Note: the PDK is modified. The flow below ran on ASAP7 with modified .lib files, in which the cells' delays, pin capacitances and power were randomly rescaled. The results are therefore not those of the original ASAP7. The other PDK files (.lef, .gds, wire RC) are unchanged.

## config.mk

```make
export PLATFORM = asap7
export DESIGN_NAME = mul_issue_ctrl
export DESIGN_NICKNAME = d
export VERILOG_FILES = /design/src/rtl/mul_issue_ctrl.sv
export SDC_FILE = /design/constraint.sdc
export NUM_CORES = 1
export LEC_CHECK = 0
export ABC_AREA = 1
export BUFFER_PORTS_ARGS = -buffer_cell BUFx3_ASAP7_75t_R
export CAP_MARGIN = 10
export CORE_MARGIN = 1.2
export CORE_UTILIZATION = 40
export CORNER = TC
export DETAILED_ROUTE_END_ITERATION = 12
export SETUP_SLACK_MARGIN = 30.0
export SYNTH_ARGS = -nofsm -noshare
export SYNTH_HDL_FRONTEND = slang
export SYNTH_SLANG_ARGS = --single-unit
export TC_NLDM_LIB_FILES = /design/modified/asap7sc7p5t_AO_RVT_TT_nldm_211120.lib /design/modified/asap7sc7p5t_INVBUF_RVT_TT_nldm_220122.lib /design/modified/asap7sc7p5t_OA_RVT_TT_nldm_211120.lib /design/modified/asap7sc7p5t_SIMPLE_RVT_TT_nldm_211120.lib /design/modified/asap7sc7p5t_SEQ_RVT_TT_nldm_220123.lib
```

## constraint.sdc

```tcl
# times in ps, capacitances in fF
create_clock -name clk -period 870 [get_ports clk]
set_input_delay 43.5 -clock clk [delete_from_list [all_inputs] [get_ports clk]]
set_output_delay 43.5 -clock clk [all_outputs]
set_load 3 [all_outputs]
```

## src/rtl/mul_issue_ctrl.sv

```systemverilog
// Operand FIFO + issue/collect sequencer in front of shift_add_multiplier.
// Define MUL_ISSUE_TIMEOUT_EN to enable the wait-state watchdog and the sticky err flag.
module mul_issue_ctrl #(
  parameter int MUL_WIDTH      = 4,
  parameter int FIFO_DEPTH     = 4,
  parameter int TIMEOUT_CYCLES = 64
) (
  input  logic                   clk,
  input  logic                   rst_n,
  input  logic                   in_valid,
  output logic                   in_ready,
  input  logic                   in_sign,
  input  logic [MUL_WIDTH-1:0]   in_a,
  input  logic [MUL_WIDTH-1:0]   in_b,
  output logic                   out_valid,
  input  logic                   out_ready,
  output logic [2*MUL_WIDTH-1:0] out_data,
  output logic                   mul_start,
  output logic                   mul_sign,
  output logic [MUL_WIDTH-1:0]   mul_data_in1,
  output logic [MUL_WIDTH-1:0]   mul_data_in2,
  input  logic [2*MUL_WIDTH-1:0] mul_data_out,
  input  logic                   mul_ready,
  output logic                   busy,
  output logic                   err,
  output logic [1:0]             dbg_state
);

  // Handshakes: a transfer happens on a clock edge where valid && ready are both high;
  // valid and its payload hold until that edge, and ready never depends on valid.

  localparam int AW = $clog2(FIFO_DEPTH);
  localparam int EW = 2 * MUL_WIDTH + 1;

  typedef enum logic [1:0] {
    S_IDLE      = 2'd0,
    S_ISSUE     = 2'd1,
    S_WAIT_LOW  = 2'd2,
    S_WAIT_HIGH = 2'd3
  } state_t;

  logic [EW-1:0]          r_mem [FIFO_DEPTH];
  logic [AW:0]            r_wr_ptr;
  logic [AW:0]            r_rd_ptr;
  state_t                 r_state;
  logic                   r_mul_start;
  logic                   r_mul_sign;
  logic [MUL_WIDTH-1:0]   r_a;
  logic [MUL_WIDTH-1:0]   r_b;
  logic                   r_out_valid;
  logic [2*MUL_WIDTH-1:0] r_out_data;

  logic          w_empty;
  logic          w_full;
  logic          w_push;
  logic          w_pop;
  logic          w_slot_free;
  logic          w_capture;
  logic          w_timeout;
  logic [EW-1:0] w_head;

  // Extra pointer bit distinguishes full from empty when the indices match.
  assign w_empty     = (r_wr_ptr == r_rd_ptr);
  assign w_full      = (r_wr_ptr[AW] != r_rd_ptr[AW]) &&
                       (r_wr_ptr[AW-1:0] == r_rd_ptr[AW-1:0]);
  assign w_push      = in_valid && !w_full;
  assign w_pop       = (r_state == S_IDLE) && !w_empty && mul_ready;
  assign w_head      = r_mem[r_rd_ptr[AW-1:0]];
  assign w_slot_free = !r_out_valid || out_ready;
  assign w_capture   = (r_state == S_WAIT_HIGH) && mul_ready && w_slot_free;

  always_ff @(posedge clk) begin
    if (w_push) begin
      r_mem[r_wr_ptr[AW-1:0]] <= {in_sign, in_a, in_b};
    end
  end

  always_ff @(posedge clk) begin
    if (!rst_n) begin
      r_wr_ptr <= '0;
      r_rd_ptr <= '0;
    end else begin
      if (w_push) r_wr_ptr <= r_wr_ptr + 1'b1;
      if (w_pop)  r_rd_ptr <= r_rd_ptr + 1'b1;
    end
  end

`ifdef MUL_ISSUE_TIMEOUT_EN
  localparam int CW = $clog2(TIMEOUT_CYCLES + 1);

  logic [CW-1:0] r_tmo_cnt;
  logic          r_err;
  logic          w_waiting;

  // A stall on a full output slot is not waiting on the multiplier, so it does not count.
  assign w_waiting = ((r_state == S_WAIT_LOW)  &&  mul_ready) ||
                     ((r_state == S_WAIT_HIGH) && !mul_ready);
  assign w_timeout = w_waiting && (r_tmo_cnt == CW'(TIMEOUT_CYCLES - 1));
  assign err       = r_err;

  always_ff @(posedge clk) begin
    if (!rst_n) begin
      r_tmo_cnt <= '0;
      r_err     <= 1'b0;
    end else begin
      if (w_timeout) r_err <= 1'b1;
      if ((r_state == S_ISSUE) || ((r_state == S_WAIT_LOW) && !mul_ready) || w_timeout) begin
        r_tmo_cnt <= '0;
      end else if (w_waiting) begin
        r_tmo_cnt <= r_tmo_cnt + 1'b1;
      end
    end
  end
`else
  assign w_timeout = 1'b0;
  assign err       = 1'b0;
`endif

  always_ff @(posedge clk) begin
    if (!rst_n) begin
      r_state     <= S_IDLE;
      r_mul_start <= 1'b0;
      r_mul_sign  <= 1'b0;
      r_a         <= '0;
      r_b         <= '0;
      r_out_valid <= 1'b0;
      r_out_data  <= '0;
    end else begin
      r_mul_start <= 1'b0;
      // A capture in the same cycle as a drain keeps the slot full with the new product.
      if (w_capture) begin
        r_out_valid <= 1'b1;
        r_out_data  <= mul_data_out;
      end else if (r_out_valid && out_ready) begin
        r_out_valid <= 1'b0;
      end
      case (r_state)
        S_IDLE: begin
          if (w_pop) begin
            {r_mul_sign, r_a, r_b} <= w_head;
            r_mul_start            <= 1'b1;
            r_state                <= S_ISSUE;
          end
        end
        S_ISSUE: r_state <= S_WAIT_LOW;
        S_WAIT_LOW: begin
          if (w_timeout)      r_state <= S_IDLE;
          else if (!mul_ready) r_state <= S_WAIT_HIGH;
        end
        S_WAIT_HIGH: begin
          if (w_timeout || w_capture) r_state <= S_IDLE;
        end
        default: r_state <= S_IDLE;
      endcase
    end
  end

  assign in_ready     = !w_full;
  assign out_valid    = r_out_valid;
  assign out_data     = r_out_data;
  assign mul_start    = r_mul_start;
  assign mul_sign     = r_mul_sign;
  assign mul_data_in1 = r_a;
  assign mul_data_in2 = r_b;
  assign busy         = (r_state != S_IDLE) || !w_empty;
  assign dbg_state    = r_state;

endmodule

```

## asap7_excerpts/config.mk

```make
# Excerpt of asap7/config.mk
# The design's config.mk overrides what is set with ?=.
export DONT_USE_CELLS          = *x1p*_ASAP7* *xp*_ASAP7*
export DONT_USE_CELLS          += SDF* ICG*
export IO_PLACER_H             ?= M4
export IO_PLACER_V             ?= M5
export MIN_ROUTING_LAYER       ?= M2
export MIN_CLK_ROUTING_LAYER   ?= M4
export MAX_ROUTING_LAYER       ?= M7
```

## asap7_excerpts/tech.lef

```lef
# Excerpt of asap7/lef/asap7_tech_1x_201209.lef
LAYER M2
  TYPE ROUTING ;
  DIRECTION HORIZONTAL ;
  WIDTH 0.018 ;
  PITCH 0.045 0.036 ;
END M2
LAYER M3
  TYPE ROUTING ;
  DIRECTION VERTICAL ;
  PITCH 0.036 ;
  WIDTH 0.018 ;
END M3
LAYER M4
  TYPE ROUTING ;
  DIRECTION HORIZONTAL ;
  PITCH 0.048 ;
  WIDTH 0.024 ;
END M4
LAYER M5
  TYPE ROUTING ;
  DIRECTION VERTICAL ;
  PITCH 0.048 ;
  WIDTH 0.024 ;
END M5
LAYER M6
  TYPE ROUTING ;
  DIRECTION HORIZONTAL ;
  PITCH 0.064 ;
  WIDTH 0.032 ;
END M6
LAYER M7
  TYPE ROUTING ;
  DIRECTION VERTICAL ;
  PITCH 0.064 ;
  WIDTH 0.032 ;
  TYPE ROUTING ;
  DIRECTION VERTICAL ;
END M7
# Excerpt of asap7/lef/asap7sc7p5t_28_R_1x_220121a.lef
SITE asap7sc7p5t
  CLASS CORE ;
  SIZE 0.054 BY 0.270 ;
END asap7sc7p5t
```

## asap7_excerpts/setRC.tcl

```tcl
# Excerpt of asap7/setRC.tcl
# Resistance in kohm and capacitance in fF, per um of wire. Final timing uses extracted values instead.
set_layer_rc -layer M2 -resistance 4.62311E-02 -capacitance 1.84542E-01
set_layer_rc -layer M3 -resistance 3.63251E-02 -capacitance 1.53955E-01
set_layer_rc -layer M4 -resistance 2.03083E-02 -capacitance 1.89434E-01
set_layer_rc -layer M5 -resistance 1.93005E-02 -capacitance 1.71593E-01
set_layer_rc -layer M6 -resistance 1.18619E-02 -capacitance 1.76146E-01
set_layer_rc -layer M7 -resistance 1.25311E-02 -capacitance 1.47030E-01
set_wire_rc -signal -resistance 3.23151E-02 -capacitance 1.73323E-01
set_wire_rc -clock -resistance 5.13971E-02 -capacitance 1.44549E-01
```

## asap7_excerpts/modified/cells.lib

```liberty
/* modified .lib (not the original values) */
/* Excerpt of the modified library that the flow read. It holds, for a selection of cell families,
   the type with the most total area after synthesis of run 1. It also covers part of the worst
   setup path after layout of run 1. Delay tables are given for some arcs of that path, cut to the
   rows and columns near its slews and loads. Further tables are examples, with their first few
   index points only. Units and nominal conditions, the same in each file, are given once.
   Everything else is left out. */
/* /design/modified/asap7sc7p5t_AO_RVT_TT_nldm_211120.lib (modified) */
library (asap7sc7p5t_AO_RVT_TT_nldm_211120) {
  delay_model : table_lookup;
  capacitive_load_unit (1,ff);
  leakage_power_unit : "1pW";
  time_unit : "1ps";
  voltage_unit : "1V";
  nom_voltage : 0.7;
  lu_table_template (delay_template_7x7_x1) {
    variable_1 : input_net_transition;
    variable_2 : total_output_net_capacitance;
  }
  cell (AO21x1_ASAP7_75t_R) {
    area : 0.08748;
    leakage_power () {
      value : 95.8531;
    }
    pin (Y) {
      direction : output;
      function : "(A1 * A2) + (B)";
      timing () {
        related_pin : "A1";
        timing_sense : positive_unate;
        timing_type : combinational;
        cell_rise (delay_template_7x7_x1) {
          index_1 ("5, 10");
          index_2 ("0.72, 1.44, 2.88");
          values ( \
            "31.6376, 37.8472, 49.1308", \
            "33.7398, 39.9464, 51.2197" \
          );
        }
      }
    }
    pin (A1) {
      direction : input;
      capacitance : 0.600507;
    }
    pin (A2) {
      direction : input;
      capacitance : 0.615622;
    }
    pin (B) {
      direction : input;
      capacitance : 0.616396;
    }
  }
}
/* /design/modified/asap7sc7p5t_INVBUF_RVT_TT_nldm_220122.lib (modified) */
library (asap7sc7p5t_INVBUF_RVT_TT_nldm_211120) {
  lu_table_template (delay_template_7x7_x1) {
    variable_1 : input_net_transition;
    variable_2 : total_output_net_capacitance;
  }
  power_lut_template (power_template_7x7_x1) {
    variable_1 : input_transition_time;
    variable_2 : total_output_net_capacitance;
  }
  cell (BUFx2_ASAP7_75t_R) {
    area : 0.0729;
    leakage_power () {
      value : 182.811;
    }
    pin (Y) {
      direction : output;
      function : "A";
      timing () {
        related_pin : "A";
        timing_sense : positive_unate;
        timing_type : combinational;
        cell_rise (delay_template_7x7_x1) {
          index_1 ("5, 10, 20");
          index_2 ("1.44, 2.88, 5.76");
          values ( \
            "21.2525, 25.4134, 32.9115", \
            "23.4834, 27.5569, 35.1923", \
            "27.5375, 31.6386, 39.1035" \
          );
        }
      }
    }
    pin (A) {
      direction : input;
      capacitance : 0.598392;
    }
  }
  cell (INVx1_ASAP7_75t_R) {
    area : 0.04374;
    leakage_power () {
      value : 38.3691;
    }
    pin (Y) {
      direction : output;
      function : "!A";
      timing () {
        related_pin : "A";
        timing_sense : negative_unate;
        timing_type : combinational;
        cell_rise (delay_template_7x7_x1) {
          index_1 ("10, 20, 40");
          index_2 ("0.72, 1.44");
          values ( \
            "10.2652, 13.7068", \
            "13.68, 18.0169", \
            "18.5141, 24.4243" \
          );
        }
      }
      internal_power () {
        related_pin : "A";
        rise_power (power_template_7x7_x1) {
          index_1 ("5, 10, 20");
          index_2 ("0.72, 1.44, 2.88");
          values ( \
            "0.125223, 0.1285, 0.130713", \
            "0.119724, 0.122815, 0.123762", \
            "0.117796, 0.11975, 0.123634" \
          );
        }
      }
    }
    pin (A) {
      direction : input;
      capacitance : 0.626127;
    }
  }
}
/* /design/modified/asap7sc7p5t_OA_RVT_TT_nldm_211120.lib (modified) */
library (asap7sc7p5t_OA_RVT_TT_nldm_211120) {
  lu_table_template (delay_template_7x7_x1) {
    variable_1 : input_net_transition;
    variable_2 : total_output_net_capacitance;
  }
  power_lut_template (power_template_7x7_x1) {
    variable_1 : input_transition_time;
    variable_2 : total_output_net_capacitance;
  }
  cell (OAI21x1_ASAP7_75t_R) {
    area : 0.11664;
    leakage_power () {
      value : 173.705;
    }
    pin (Y) {
      direction : output;
      function : "(!A1 * !A2) + (!B)";
      timing () {
        related_pin : "A2";
        timing_sense : negative_unate;
        timing_type : combinational;
        cell_rise (delay_template_7x7_x1) {
          index_1 ("20, 40");
          index_2 ("11.52, 23.04, 46.08");
          values ( \
            "60.2459, 108.019, 203.279", \
            "66.1617, 113.851, 208.711" \
          );
        }
      }
      internal_power () {
        related_pin : "B";
        when : "(!A1 * A2)";
        rise_power (power_template_7x7_x1) {
          index_1 ("5, 10, 20");
          index_2 ("0.72, 1.44");
          values ( \
            "0.21081, 0.213074", \
            "0.204669, 0.20877", \
            "0.202001, 0.203199" \
          );
        }
      }
    }
    pin (A1) {
      direction : input;
      capacitance : 1.30151;
    }
    pin (A2) {
      direction : input;
      capacitance : 1.11442;
    }
    pin (B) {
      direction : input;
      capacitance : 1.46331;
    }
  }
}
/* /design/modified/asap7sc7p5t_SIMPLE_RVT_TT_nldm_211120.lib (modified) */
library (asap7sc7p5t_SIMPLE_RVT_TT_nldm_211120) {
  lu_table_template (delay_template_7x7_x1) {
    variable_1 : input_net_transition;
    variable_2 : total_output_net_capacitance;
  }
  cell (AND2x2_ASAP7_75t_R) {
    area : 0.08748;
    leakage_power () {
      value : 199.215;
    }
    pin (Y) {
      direction : output;
      function : "(A * B)";
      timing () {
        related_pin : "A";
        timing_sense : positive_unate;
        timing_type : combinational;
        cell_rise (delay_template_7x7_x1) {
          index_1 ("5, 10");
          index_2 ("1.44, 2.88");
          values ( \
            "26.6854, 31.6061", \
            "28.3488, 33.2547" \
          );
        }
      }
    }
    pin (A) {
      direction : input;
      capacitance : 0.45916;
    }
    pin (B) {
      direction : input;
      capacitance : 0.500006;
    }
  }
  cell (NAND2x1_ASAP7_75t_R) {
    area : 0.08748;
    leakage_power () {
      value : 68.4266;
    }
    pin (Y) {
      direction : output;
      function : "(!A) + (!B)";
      timing () {
        related_pin : "A";
        timing_sense : negative_unate;
        timing_type : combinational;
        cell_rise (delay_template_7x7_x1) {
          index_1 ("5, 10, 20");
          index_2 ("0.72, 1.44, 2.88");
          values ( \
            "19.5089, 25.0816, 35.9509", \
            "22.7339, 28.4895, 39.3225", \
            "29.6113, 35.2585, 46.2256" \
          );
        }
      }
    }
    pin (A) {
      direction : input;
      capacitance : 1.04959;
    }
    pin (B) {
      direction : input;
      capacitance : 1.04975;
    }
  }
  cell (NOR2x1_ASAP7_75t_R) {
    area : 0.08748;
    leakage_power () {
      value : 67.2915;
    }
    pin (Y) {
      direction : output;
      function : "(!A * !B)";
    }
    pin (A) {
      direction : input;
      capacitance : 0.961306;
    }
    pin (B) {
      direction : input;
      capacitance : 0.976493;
    }
  }
  cell (NOR2x2_ASAP7_75t_R) {
    area : 0.1458;
    pin (Y) {
      direction : output;
      function : "(!A * !B)";
      timing () {
        related_pin : "B";
        timing_sense : negative_unate;
        timing_type : combinational;
        cell_rise (delay_template_7x7_x1) {
          index_1 ("40, 80, 160, 320");
          index_2 ("1.44, 2.88, 5.76");
          values ( \
            "19.9366, 25.8246, 35.2157", \
            "25.3404, 33.4296, 46.2027", \
            "32.1636, 42.9906, 59.975", \
            "40.4776, 54.6516, 77.5282" \
          );
        }
      }
    }
    pin (A) {
      direction : input;
      capacitance : 1.85356;
    }
    pin (B) {
      direction : input;
      capacitance : 1.9688;
    }
  }
  cell (OR2x2_ASAP7_75t_R) {
    area : 0.08748;
    leakage_power () {
      value : 124.654;
    }
    pin (Y) {
      direction : output;
      function : "(A) + (B)";
      timing () {
        related_pin : "B";
        timing_sense : positive_unate;
        timing_type : combinational;
        cell_fall (delay_template_7x7_x1) {
          index_1 ("40, 80, 160");
          index_2 ("1.44, 2.88");
          values ( \
            "39.9193, 44.0903", \
            "49.986, 54.3432", \
            "63.724, 68.4451" \
          );
        }
      }
    }
    pin (A) {
      direction : input;
      capacitance : 0.486448;
    }
    pin (B) {
      direction : input;
      capacitance : 0.499933;
    }
  }
  cell (TIELOx1_ASAP7_75t_R) {
    area : 0.04374;
    leakage_power () {
      value : 2.03638;
    }
    pin (L) {
      direction : output;
      function : "0";
    }
  }
  cell (XOR2x2_ASAP7_75t_R) {
    area : 0.16038;
    leakage_power () {
      value : 222.544;
    }
    pin (Y) {
      direction : output;
      function : "(A * !B) + (!A * B)";
      timing () {
        related_pin : "A";
        timing_sense : positive_unate;
        timing_type : combinational;
        when : "!B";
        cell_rise (delay_template_7x7_x1) {
          index_1 ("5, 10, 20");
          index_2 ("1.44, 2.88, 5.76");
          values ( \
            "22.1734, 25.9339, 32.3788", \
            "23.3346, 27.0925, 33.5373", \
            "25.4876, 29.2281, 35.6504" \
          );
        }
      }
    }
    pin (A) {
      direction : input;
      capacitance : 1.2063;
    }
    pin (B) {
      direction : input;
      capacitance : 1.27336;
    }
  }
}
/* /design/modified/asap7sc7p5t_SEQ_RVT_TT_nldm_220123.lib (modified) */
library (asap7sc7p5t_SEQ_RVT_TT_nldm_220123) {
  lu_table_template (delay_template_7x7) {
    variable_1 : input_net_transition;
    variable_2 : total_output_net_capacitance;
  }
  power_lut_template (passive_power_template_7x1) {
    variable_1 : input_transition_time;
  }
  cell (DFFHQNx1_ASAP7_75t_R) {
    area : 0.2916;
    leakage_power () {
      value : 199.871;
    }
    pin (QN) {
      direction : output;
      function : "IQN";
      timing () {
        related_pin : "CLK";
        timing_sense : non_unate;
        timing_type : rising_edge;
        cell_rise (delay_template_7x7) {
          index_1 ("10, 20, 40");
          index_2 ("11.52, 23.04, 46.08");
          values ( \
            "152.471, 223.225, 363.942", \
            "157.523, 228.284, 368.987", \
            "165.921, 236.657, 377.366" \
          );
        }
      }
    }
    pin (CLK) {
      direction : input;
      capacitance : 0.512715;
      internal_power () {
        when : "(!D * !QN)";
        fall_power (passive_power_template_7x1) {
          index_1 ("5, 10, 20");
          values ( \
            "0.522192, 0.519069, 0.5137" \
          );
        }
      }
    }
    pin (D) {
      direction : input;
      capacitance : 0.603528;
    }
    ff (IQN,IQNN) {
      clocked_on : "CLK";
      next_state : "!D";
    }
  }
}
```

# results with the modified .lib
======== Yosys cells after proc, flatten, opt, wreduce, memory -nomap -nowiden ========
Memory sizes are Yosys's and may differ from the RTL's. A register that Yosys moved wholly into a read port is not among the register bits.
Index checks and enable logic that the tools add are counted.
operators by class
  add/sub/neg operators ................... 2
  reductions and logical operators ........ 19
  equal/unequal tests ..................... 9
  mux-type cells .......................... 9
operators by type and width
  operator                                                               number
  2-bit case mux with 4 select lines                                     1
  1-bit logical AND                                                      7
  3-bit by 1-bit adder with 3-bit output, second input constant          2
  2-bit two-way mux                                                      3
  2-bit != test, second input constant                                   3
  1-bit two-way mux                                                      5
  2-bit equality test, second input constant                             2
  1-bit logical NOT                                                      4
  2-bit AND reduction                                                    2
  2-bit nonzero test                                                     2
  3-bit equality test                                                    1
  3-bit AND reduction                                                    1
  2-bit by 1-bit equality test with 1-bit output, second input constant  1
  2-bit equality test                                                    1
  2-bit logical NOT                                                      1
  1-bit logical OR                                                       2
  1-bit != test                                                          1
word-level totals
  register bits ........................... 18
  bits in writable memories ............... 36
  memories ................................ 1
  input bits .............................. 22
  word-level logic and storage cells ...... 46
  output and inout port bits .............. 24
memory list
  name   depth  width  read ports  clocked after memory_dff  wr ports  RTL line  text
  r_mem  4      9      1           1                         1         42        logic [EW-1:0] r_mem [FIFO_DEPTH];

======== Longest topological paths before layout ========
Gate-level depths: netlist of run 1.
  word-level depth ........................ 6
  gate-level depth with buffers ........... 10
  gate-level depth less buffers ........... 9

======== Worst setup path after synthesis of run 1 ========
OpenSTA, ideal clock, no wires.
  path type ............................... register to register
  from .................................... register r_wr_ptr[0]
  to ...................................... register r_wr_ptr[1]
  cell stages (with the launch flop) ...... 7
  slack ................................... 457.1 ps
  clock period less this slack ............ 412.9 ps
  buffers on the path ..................... 0
  data arrival time ....................... 380.9 ps
  data required time ...................... 838.0 ps
  path through ............................ DFFHQNx1 -> XNOR2x2 -> OAI21x1 -> OAI21x1 -> NOR2x2 -> INVx5 -> AND3x4
on the way
  longest elaborated chain between the ends .. 4
  elaborated cells on any way between the ends .. 5
  classes of those cells .................. 1 x add/sub; 1 x eq/ne; 3 x reduce/logical
ends and longest elaborated chain
  what                                                                            RTL line  text
  start, declared                                                                 43        logic [AW:0] r_wr_ptr;
  start signal, assigned                                                          83        if (w_push) r_wr_ptr <= r_wr_ptr + 1'b1;
  branches (longest 4 deep; another with 3-bit by 1-bit adder with 3-bit output)  --
Several ways; the timed one is not identified.
A chain may end at the register's enable or synchronous reset.

======== Final worst setup path of run 1 ========
  from .................................... register r_rd_ptr[1]
  to ...................................... register r_rd_ptr[2]
on the way
  longest elaborated chain between the ends .. 4
  elaborated cells on any way between the ends .. 5
  classes of those cells .................. 1 x add/sub; 1 x eq/ne; 3 x reduce/logical
ends and longest elaborated chain
  what                                                                            RTL line  text
  start, declared                                                                 44        logic [AW:0] r_rd_ptr;
  start signal, assigned                                                          84        if (w_pop) r_rd_ptr <= r_rd_ptr + 1'b1;
  branches (longest 4 deep; another with 3-bit by 1-bit adder with 3-bit output)  --
Several ways; the timed one is not identified.

======== The excerpt's cells in the synthesized netlist of run 1 ========
cells by type
  cell type         number  area of all instances (um^2)
  DFFHQNx1          63      18.371
  OAI21x1           72      8.398
  INVx1             78      3.412
  NOR2x1            21      1.837
  AO21x1            19      1.662
  AND2x2            18      1.575
  OR2x2             18      1.575
  NAND2x1           12      1.050
  BUFx2             10      0.729
  NOR2x2            4       0.583
  XOR2x2            3       0.481
  TIELOx1           1       0.044
  other types (15)  51      5.817
  total             370     45.533

======== Worst setup path after layout of run 1, arc by arc ========
With extracted wires. A load is pins plus wire; the timer also models wire resistance, so a delay can differ from the table's value at that load.
launch
  path type ............................... register to register
  clock arrival at the launching flip-flop .. 79.5 ps
arcs
  cell type  pins       edges         input wire delay (ps)  slew at the input (ps)  load capacitance (fF)  arc delay (ps)
  DFFHQNx1   CLK to QN  rise to rise  0.0                    37.1                    11.86                  166.2
  INVx1      A to Y     rise to fall  0.9                    180.1                   10.53                  106.9
  NOR2x2     B to Y     fall to rise  0.5                    139.6                   2.19                   35.7
  OAI21x1    A2 to Y    rise to fall  0.1                    46.9                    3.16                   25.4
  OAI21x1    A2 to Y    fall to rise  0.4                    34.5                    22.78                  109.1
  INVx1      A to Y     rise to fall  1.7                    225.5                   1.96                   47.7
  OR2x2      B to Y     fall to fall  0.1                    62.3                    0.64                   43.2
  INVx1      A to Y     fall to rise  0.0                    12.3                    1.17                   13.3
  OAI21x1    A2 to Y    rise to fall  0.1                    16.4                    0.69                   11.0
  INVx1      A to Y     fall to rise  0.1                    28.9                    0.76                   16.1
end of the path
  data arrival time ....................... 658.0 ps
  data required time ...................... 931.6 ps
  slack ................................... 273.6 ps

# results with the modified .lib
==> results of run 1 <==
-- flip-flops by register name, summed over array words and instances (netlist names), 2 cells and up --
register / count
dbg_state: 2
mul_data_in1: 4
mul_data_in2: 4
out_data: 8
r_mem: 36
r_rd_ptr: 3
r_wr_ptr: 3
-- synth_stat cells (2+ instances only) --
cell type  count  area (um^2)
OAI21x1       72        8.398
OA21x2        18        1.837
BUFx6f         3       0.4374
NOR3x1         2       0.3208
DFFHQNx1      63        18.37
AND2x2        18        1.575
AND3x1         3       0.2624
AO21x1        19        1.662
INVx1         78        3.412
BUFx4          2       0.2041
NOR2x2         4       0.5832
XNOR2x2        2       0.3208
XOR2x2         3       0.4811
OR3x1          2       0.1750
OAI22x1        9        1.312
NOR2x1        21        1.837
INVx3          2       0.1458
OR2x2         18        1.575
BUFx2         10       0.7290
NAND2x1       12        1.050
INVx2          3       0.1750
-- report_power, final --
group | switching, mW | internal (mW)
sequential | 0.00994 | 0.106
combinational | 0.0510 | 0.0329
clock | 0.0319 | 0.0201
total | 0.0929 | 0.159
-- stage by stage --
step | cell area, um^2 | total power, mW | utilization, % | hold slack [ps] | instances
CTS | 53.10 | 0.2534 | 48.90 | 1.943 | 509
floorplan | 45.53 | 0.1900 | - | 64.88 | 370
global placement | 50.40 | 0.2024 | 46.42 | 86.93 | 477
detailed placement | 50.40 | 0.2028 | 46.42 | 86.82 | 477
finish | 53.32 | 0.2515 | 49.10 | 6.232 | 512
global route | 53.32 | 0.2617 | 49.10 | 0.2646 | 512
-- worst paths after layout --
path | from | to | slack (ps)
max | r_rd_ptr[1] | r_rd_ptr[2] | 274
min | in_valid | r_mem[1][7] | 6
max reg2reg | r_rd_ptr[1] | r_rd_ptr[2] | 274
min reg2reg | r_mem[1][7] | r_mem[1][7] | 87
-- cell families (layout without fill, tap and decap cells) --
| kind of cell | Yosys count | after routing | share of synthesized area [%] |
|---|---|---|---|
| compound gates | 120 | 120 | 29.52 |
| buf+inv | 100 | 166 | 11.62 |
| simple gates | 81 | 81 | 16.65 |
| flops | 63 | 63 | 40.35 |
| xor+xnor | 5 | 5 | 1.761 |
| other cells | 1 | 1 | 0.09606 |
-- worst reg2reg max path, delay by kind of cell (launching register included) --
| family | cells | stage delay [ps] |
|---|---|---|
| AOI/OAI and AO/OA | 3 | 146 |
| buffers and inverters | 4 | 187 |
| DFF | 1 | 166 |
| and+or+nand+nor | 2 | 79 |
-- placed cells by master, fill, tap and decap left out --
master	count
DFFHQNx1	63
NAND2x1	12
NOR3x1	2
AND3x1	3
OR3x1	2
OA211x2	1
BUFx10	2
INVx3	4
AO21x1	19
OAI21x1	72
OR2x2	18
OA21x2	18
OAI22x1	9
INVx5	1
XNOR2x2	2
AOI21x1	1
AND2x2	18
NOR2x1	21
INVx2	3
NOR2x2	4
AND3x4	1
BUFx8	1
INVx1	78
BUFx3	47
TIELOx1	1
BUFx2	30
XOR2x2	3
-- metal layers --
| layer | part of all wire [%] | wire length (um) | up-vias | global-route usage (%) |
|---|---|---|---|---|
| M4 | 7.2 | 57 | 31 | 2.039 |
| M3 | 46 | 364 | 94 | 11.53 |
| M6 | 0 | 0 | 0 | 0 |
| M1 | - | - | 1272 | - |
| M2 | 43 | 345 | 1606 | 14.08 |
| M7 | 0 | 0 | - | 0 |
| M5 | 3.6 | 29 | 0 | 2.222 |
-- layout make-up --
type	instances	area [um^2]
Fill cell	597	55.27
Timing Repair Buffer	67	5.570
Multi-Input combinational cell	206	21.83
Tie cell	1	0.04374
Inverter	84	3.835
Tap cell	76	2.216
Clock inverter	2	0.1458
Clock buffer	13	1.312
Sequential cell	63	18.37
==> results.tsv, run 1 <==
metric	value	unit
Worst Max-Slew Pin Slew	225.7	ps
TritonCTS buffer count	9	
slowest stage delay, CP	166	ps
critical path class	register to register	
Initial Utilization	41.93	%
DR WL/cell	1.557	um
fin worst setup slack	273.6	ps
Pwr per Cell Area	4716	mW/mm^2
Setup crit end kind	register	
Final TNS setup	0	ps
Ant. Diodes	0	
drt drc	0	
WHS Path Cells	4	
GRT Overall Usage	6.099	%
Crit path depth	9	
hold crit path type	primary input to register	
Synth Warn #	1	
Slew HR	29.46	%
die area	170.8	um^2
nature of the critical path startpoint	register	
total number of vias	3003	
clock root buffer	BUFx2	
status	complete, no violations	
dpl hpwl	578.3	um
PortBufs	44	
CTS Buffer Depth	2	
Crit path buffers/inverters	4	
via/cell ratio	5.865	
Post-Route WL	797	um
total grt overflow	0	
net count after synthesis	392	
CORE AREA	108.6	um^2
Cell variety after synth	27	
Crit Path Max Fanout	20	
first-pass GRT wire length	1314	um
Final Hold Violating Endpoints	0	
layout cell share with drive strength beyond 1	35.09	%
cells on worst reg2reg path	9	
IO Count	46	
H-tree depth	3	
cell area after synthesis	45.53	um^2
WP data required	932	ps
CTS resizes	0	
period utilisation layout	68.55	%
Setup WS pre-CTS	268.6	ps
Top Family by Delay on Critical Path	buffers and inverters	
GP Congestion	0.5272	
DR iter-0 viols	45	
Max-cap violations	0	
Initial DRT Pass Iterations	4	
Clock Pin Slew Worst Setup and Hold Paths	38	ps
Slew Viols, Final	0	
width of the die	13.07	um
clock sinks	63	
Area growth syn-to-layout	17.10	%
CP arrival	658	ps
worst-skew pair later-pin latency	82	ps
Post-CTS Setup Repair Bufs	0	
RSZ-0062 raised after global routing	no	
Post-Syn Area per Cell	0.1231	um^2
CP dominant cell by count	INVx1	
post-synthesis sequential area ratio	40.35	%
largest net degree at the start of global routing	26	
vias in the first global route	2843	
P_leak	48.50	nW
CP max-delay cell	DFFHQNx1	
Max VDD drop	1361	uV
post-route ant nets	0	
Post-synth ARST share	0	%
Post-Syn Instances	370	
ys flop type	DFFHQNx1	
fmax	1677	MHz
Fin Clk Skew	8.052	ps
Yosys reg bits	63	
final setup violating endpoints	0	
row cnt	38	
CTS tree	built	
min Tclk post-route	596.4	ps
DIE HEIGHT	13.07	um
CP Cell Sequence	INVx1 > NOR2x2 > OAI21x1 > OAI21x1 > INVx1 > OR2x2 > INVx1 > OAI21x1 > INVx1	
hold_buf cts	17	
nets@finish	454	
Note: power is estimated with default switching activity, not from simulation.
==> run 2: changes to the inputs <==
ABC_AREA = 0   (was 1)
clock period = 564 ps   (was 870 ps; I/O delays follow)
# results with the modified .lib
==> run 2 against run 1 <==
Effect of this change:
- clock skew about the same
- count of clock-buffer cells in the layout increased by 2
- critical path depth shrank 5
- maximum frequency up 27%
- largest cell class unchanged
- setup slack got worse by 180 ps
- synthesized cell count is 12% lower
- cell area fell by 2.7%
==> results.tsv, run 2 <==
metric	value	unit	change
min-delay src	mul_data_out[5]		
Synth Warn #	1		unchanged
R2R Path End	r_mem[3][4]		
post-synthesis adder-cell area fraction	0	%	unchanged
max FFs per register	36		unchanged
CP arrival	527	ps	-131 ps
Post-Syn Instances	325		-12%
period utilisation layout	83.14	%	+15 points
most frequent cells after synthesis	63 x DFFHQNx1, 56 x INVx1, 36 x OA211x2		
CORE AREA	102.0	um^2	-6.1%
Max VDD drop	2382	uV	+75%
Fin Clk Skew	8.092	ps	+0.03933 ps
CTS resizes	0		unchanged
total grt overflow	0		unchanged
CP max-delay cell	DFFHQNx1		
critical path class	register to register		
Setup WS pre-CTS	113.5	ps	-155.2 ps
most frequent cells in the layout	62 x DFFHQNx1, 59 x BUFx2, 56 x INVx1, 49 x BUFx3, 36 x OA211x2		
Area growth syn-to-layout	23.21	%	
commonest non-fill, non-tap cell in the layout	DFFHQNx1		
post-route ant nets	0		unchanged
DIE HEIGHT	12.66	um	-3.1%
xor/xnor cell area share of the yosys netlist	3.187	%	+1.4 points
Clock Pin Slew Worst Setup and Hold Paths	41	ps	+3 ps
combinational share of power	32.1	%	-1.3 points
final non-filler cell total	493		-3.7%
first-pass GRT wire length	1293	um	-1.6%
vias in the first global route	2791		-1.8%
post-synthesis sequential area ratio	43.64	%	+3.3 points
width of the die	12.66	um	-3.1%
die area	160.2	um^2	-6.2%
cells on worst reg2reg path	4		-5
post-synth top area cell	DFFHQNx1		
PortBufs	44		unchanged
Crit path buffers/inverters	0		-4
GRT Overall Usage	6.152	%	+0.053 points
clock root buffer	BUFx2		
simple-gate share of the synthesized area	21.48	%	+4.8 points
fmax	2133	MHz	+27%
Slew Viols, Final	0		unchanged
Synth top area share	43.64	%	+3.3 points
Int Power	269.6	uW	+70%
largest family of logic cells by synthesized area	simple AND/OR/NAND/NOR gates		
nets@finish	436		-4.0%
Initial Utilization	41.28	%	-0.65 points
Final TNS setup	0	ps	unchanged
total number of vias	2903		-3.3%
IO Count	46		unchanged
min Tclk post-route	468.9	ps	-127.5 ps
Net Sw Frac	33.38	%	-3.6 points
Post-CTS Setup Repair Bufs	0		unchanged
TritonCTS buffer count	9		unchanged
CTS tree	built		
P_leak	49.15	nW	+1.3%
net count after synthesis	347		-11%
most frequent cell after synthesis	DFFHQNx1		
clock sinks	63		unchanged
hold crit path type	primary input to register		
layout cell share with drive strength beyond 1	44.63	%	+9.5 points
Crit Path Max Fanout	33		+65%
GP Congestion	0.5493		+4.2%
RSZ-0062 raised after global routing	no		
DR iter-0 viols	90		+100%
WP data required	622	ps	-310 ps
largest net degree at the start of global routing	39		+50%
dpl hpwl	527.6	um	-8.8%
fin worst setup slack	95.10	ps	-178.5 ps
Ant. Diodes	0		unchanged
cell area after synthesis	42.09	um^2	-7.6%
ys flop type	DFFHQNx1		
row cnt	37		-2.6%
status	complete, no violations		
complex-gate fraction of the synthesized area	21.37	%	-8.2 points
Final Hold Violating Endpoints	0		unchanged
Setup crit end	r_mem[3][4]		
Placed Cells incl. Taps	429		-10%
Post-Syn Area per Cell	0.1295	um^2	+5.2%
Post-Route WL	772	um	-3.1%
Max-cap violations	0		unchanged
Setup crit end kind	register		
CP Cell Sequence	XNOR2x2 > OA31x2 > NAND2x2 > AO21x2		
Reg power frac	46.5	%	+0.6 points
Clock power frac	21.4	%	+0.7 points
CP Launch Point	r_rd_ptr[2]		
Worst Max-Slew Pin Slew	189.5	ps	-36.24 ps
Slew HR	40.78	%	+11 points
Crit path depth	4		-5
Post-synth ARST share	0	%	unchanged
worst r2r src	r_rd_ptr[2]		
Initial DRT Pass Iterations	4		unchanged
slowest stage delay, CP	122	ps	-44 ps
DR WL/cell	1.566	um	+0.60%
Cell variety after synth	32		+19%
Pwr per Cell Area	7805	mW/mm^2	+65%
CTS Buffer Depth	2		unchanged
Yosys reg bits	63		unchanged
via/cell ratio	5.888		+0.40%
hold_buf cts	42		+25
H-tree depth	3		unchanged
Sw Pwr	135.1	uW	+45%
drt drc	0		unchanged
reg-to-reg slack, setup	95	ps	-179 ps
nature of the critical path startpoint	register		
Top Family by Delay on Critical Path	compound AO/OA/AOI/OAI gates		
worst-skew pair later-pin latency	82	ps	about the same
final setup violating endpoints	0		unchanged
largest cells by area after synthesis	DFFHQNx1 44%, OA211x2 10%, NAND2x1 7.1%		
==> run 2: cell count changes in the layout (fill, tap and decap cells not counted), moves of 7 or more <==
cell / change
AO21x2: +9
NOR2x1: -16
AND3x1: +28
OA21x2: -7
OR2x2: -17
OA211x2: +35
INVx1: -22
AND2x2: -14
NAND2x1: +22
BUFx2: +29
OAI21x1: -71
OR3x1: +9
OAI22x1: -9
==> run 2: power by group through the flow <==
stage               registers, mW  logic (mW)  clock network (mW)
floorplan                   0.194       0.103                   0
global placement            0.194       0.124                   0
detailed placement          0.194       0.125                   0
CTS                         0.188       0.130              0.0885
global route                0.190       0.138              0.0925
finish                      0.188       0.130              0.0867
==> run 2: logic make-up (layout without fill, tap and decap cells) <==
kind of cell,count (synthesis),count (layout)
compound gates,82,82
flops,63,63
simple gates,96,96
buf+inv,75,169
xor+xnor,8,8
other cells,1,1
==> run 2: how the worst min path moves through the flow <==
stage	end	slack [ps]	cells past startpoint
2_1_floorplan	r_rd_ptr[2]	30	1
3_3_place_gp	r_mem[0][1]	59	2
3_5_place_dp	r_mem[0][6]	59	2
4_1_cts	r_mem[0][2]	0.8	4
5_1_grt	out_data[4]	0.2	4
6_report	out_data[5]	9	4
==> run 2: final cells by class <==
type,instances,area (um^2)
Clock buffer,15,1.589
Clock inverter,1,0.07290
Fill cell,541,50.10
Inverter,56,2.449
Multi-Input combinational cell,186,19.38
Sequential cell,63,18.39
Tap cell,74,2.158
Tie cell,1,0.04374
Timing Repair Buffer,97,7.786
==> run 2: tightest hold or removal path, cell delays in order <==
cell	delay, ps
BUFx2	19
BUFx3	20
BUFx2	22
OA211x2	32
==> run 2: layer usage <==
metal  wire [um]  global-route usage [%]  vias to the layer above
M2           353                   14.85                     1514
M1             -                       -                     1245
M4            48                   2.272                       28
M3           339                   10.80                      116
M7             0                       0                        -
M6             0                       0                        0
M5            29                   2.440                        0
==> run 2: through the flow <==
stage | hold WS [ps] | utilization [%] | area (um^2) | power, mW
6_report | 8.962 | 50.87 | 51.86 | 0.4048
5_1_grt | 0.2468 | 50.87 | 51.86 | 0.4205
4_1_cts | 0.7759 | 50.44 | 51.42 | 0.4069
3_5_place_dp | 59.06 | 45.80 | 46.70 | 0.3189
3_3_place_gp | 58.84 | 45.80 | 46.70 | 0.3183
2_1_floorplan | 30.00 | - | 42.09 | 0.2964
==> run 3: changes to the inputs <==
clock period = 400 ps   (was 564 ps; I/O delays follow)
# results with the modified .lib
==> run 3 against run 2 <==
Effect of this change:
- sequential power increased by 41%
- sequential share of layout area decreased by 2.9 points
- critical path type is now register to primary output
- highest routed layer unchanged
- largest cell class unchanged
- global-route usage increased by 0.44 points
- largest power group unchanged
==> results.tsv, run 3 (synthesis results as in run 2) <==
metric	value	unit	change
M2 WL	388	um	+9.9%
Final TNS setup	0	ps	unchanged
Clock Pin Slew Worst Setup and Hold Paths	40	ps	about the same
Worst Max-Slew Pin Slew	89.83	ps	-99.66 ps
Area growth syn-to-layout	34.22	%	
worst-skew pair later-pin latency	84	ps	about the same
critical path class	register to primary output		
RSZ-0062 raised after global routing	yes		
drt drc	0		unchanged
clock sinks	63		unchanged
TritonCTS buffer count	9		unchanged
post-route ant nets	0		unchanged
Placed Cells incl. Taps	440		+2.6%
Setup WS pre-CTS	12.81	ps	-100.7 ps
row cnt	37		unchanged
first-pass GRT wire length	1386	um	+7.2%
Final Hold Violating Endpoints	0		unchanged
total power	589.4	uW	+46%
Slew HR	71.93	%	+31 points
CP Cell Sequence	BUFx3 > XNOR2x1 > AND5x1 > INVx1 > BUFx3		
CP arrival	353	ps	-174 ps
routed wl M3	393	um	+16%
total number of vias	3204		+10%
fmax	2680	MHz	
max FFs per register	36		unchanged
DR WL M4	67	um	+40%
status	complete, no violations		
slowest stage delay, CP	98	ps	-23 ps
vias in the first global route	2923		+4.7%
GRT Overall Usage	6.591	%	+0.44 points
DR iter-0 viols	81		-10%
dpl hpwl	542.7	um	+2.9%
Initial DRT Pass Iterations	4		unchanged
final non-filler cell total	535		+8.5%
CTS tree	built		
commonest non-fill, non-tap cell in the layout	BUFx2		
total grt overflow	0		unchanged
GP Congestion	0.5510		+0.31%
DIE HEIGHT	12.66	um	unchanged
min Tclk post-route	373.1	ps	
width of the die	12.66	um	unchanged
CTS Buffer Depth	2		unchanged
Max VDD drop	3088	uV	+30%
fin worst setup slack	26.92	ps	-68.18 ps
Fin Clk Skew	7.834	ps	-0.2582 ps
IO Count	46		unchanged
H-tree depth	3		unchanged
Post-Route WL	880	um	+14%
clock root buffer	BUFx2		
P_leak	59.05	nW	+20%
die area	160.2	um^2	unchanged
Ant. Diodes	0		unchanged
PortBufs	44		unchanged
Pwr per Cell Area	10430	mW/mm^2	+34%
CP dominant cell by count	BUFx3		
CP max-delay cell	DFFHQNx1		
Max-cap violations	0		unchanged
period utilisation layout	93.27	%	
DR WL/cell	1.645	um	+5.0%
most frequent cells in the layout	69 x BUFx2, 68 x BUFx3, 61 x DFFHQNx1, 55 x INVx1, 36 x OA211x2		
largest net degree at the start of global routing	39		unchanged
hold crit path type	primary input to register		
Crit Path Max Fanout	4		-88%
WP data required	380	ps	-242 ps
nets@finish	478		+9.6%
Slew Viols, Final	0		unchanged
via/cell ratio	5.989		+1.7%
nature of the critical path startpoint	register		
Setup crit end kind	primary output		
layout cell share with drive strength beyond 1	50.33	%	+5.7 points
final setup violating endpoints	0		unchanged
Initial Utilization	41.28	%	unchanged
CORE AREA	102.0	um^2	unchanged
## run 3: metrics by stage
stage               hold WS [ps]  util (%)  instance area (um^2)
finish                     3.367     55.41                 56.50
CTS                        1.261     53.60                 54.65
global placement           51.54     46.86                 47.78
floorplan                  21.80         -                 42.09
global route             0.05446     55.41                 56.50
detailed placement         51.25     46.86                 47.78
## run 3: critical path: cells and delay by family, from the launching register on
family	cells	cell delay [ps]
flops	1	98
buf+inv	3	78
simple gates	1	62
xor+xnor	1	32
## run 3: path summary, 6_finish.rpt
path              startpoint         endpoint  slack [ps]  cells past startpoint
min                    rst_n      r_wr_ptr[1]           3                      3
max              r_wr_ptr[1]             busy          27                      5
max reg2reg      r_wr_ptr[0]      r_rd_ptr[2]          29                      7
min reg2reg  mul_data_in1[3]  mul_data_in1[3]         102                      2
## run 3: cell type report
| type | instances | area (um^2) |
|---|---|---|
| clock inverters | 1 | 0.07290 |
| clock buffers | 15 | 1.589 |
| flip-flops and latches | 63 | 18.40 |
| well taps | 74 | 2.158 |
| multi-input cells | 189 | 20.00 |
| repair buffers | 136 | 11.75 |
| tie cells | 1 | 0.04374 |
| inverters | 56 | 2.479 |
| fillers | 534 | 45.46 |
## run 3: layer usage
| layer | global-route usage [%] | share of wire, % |
|---|---|---|
| M7 | 0 | 0 |
| M6 | 0 | 0 |
| M5 | 2.868 | 3.6 |
| M4 | 1.881 | 7.6 |
| M3 | 11.51 | 45 |
| M2 | 16.25 | 44 |
## run 3: power by group
part | switching, mW | internal, mW | total (mW)
Sequential | 0.0234 | 0.242 | 0.266
Clock | 0.0704 | 0.0525 | 0.123
Combinational | 0.104 | 0.0963 | 0.201
## run 3: what timing repair did
| item | in CTS | in global routing |
|---|---|---|
| setup buffers | 6 | 8 |
| pin swaps | 5 | 14 |
| hold endpoints to repair | 60 | 0 |
| endpoints found under the setup margin | 42 | 39 |
| gates cloned | 2 | 5 |
| hold buffers | 58 | 0 |
| resized for setup | 3 | 20 |
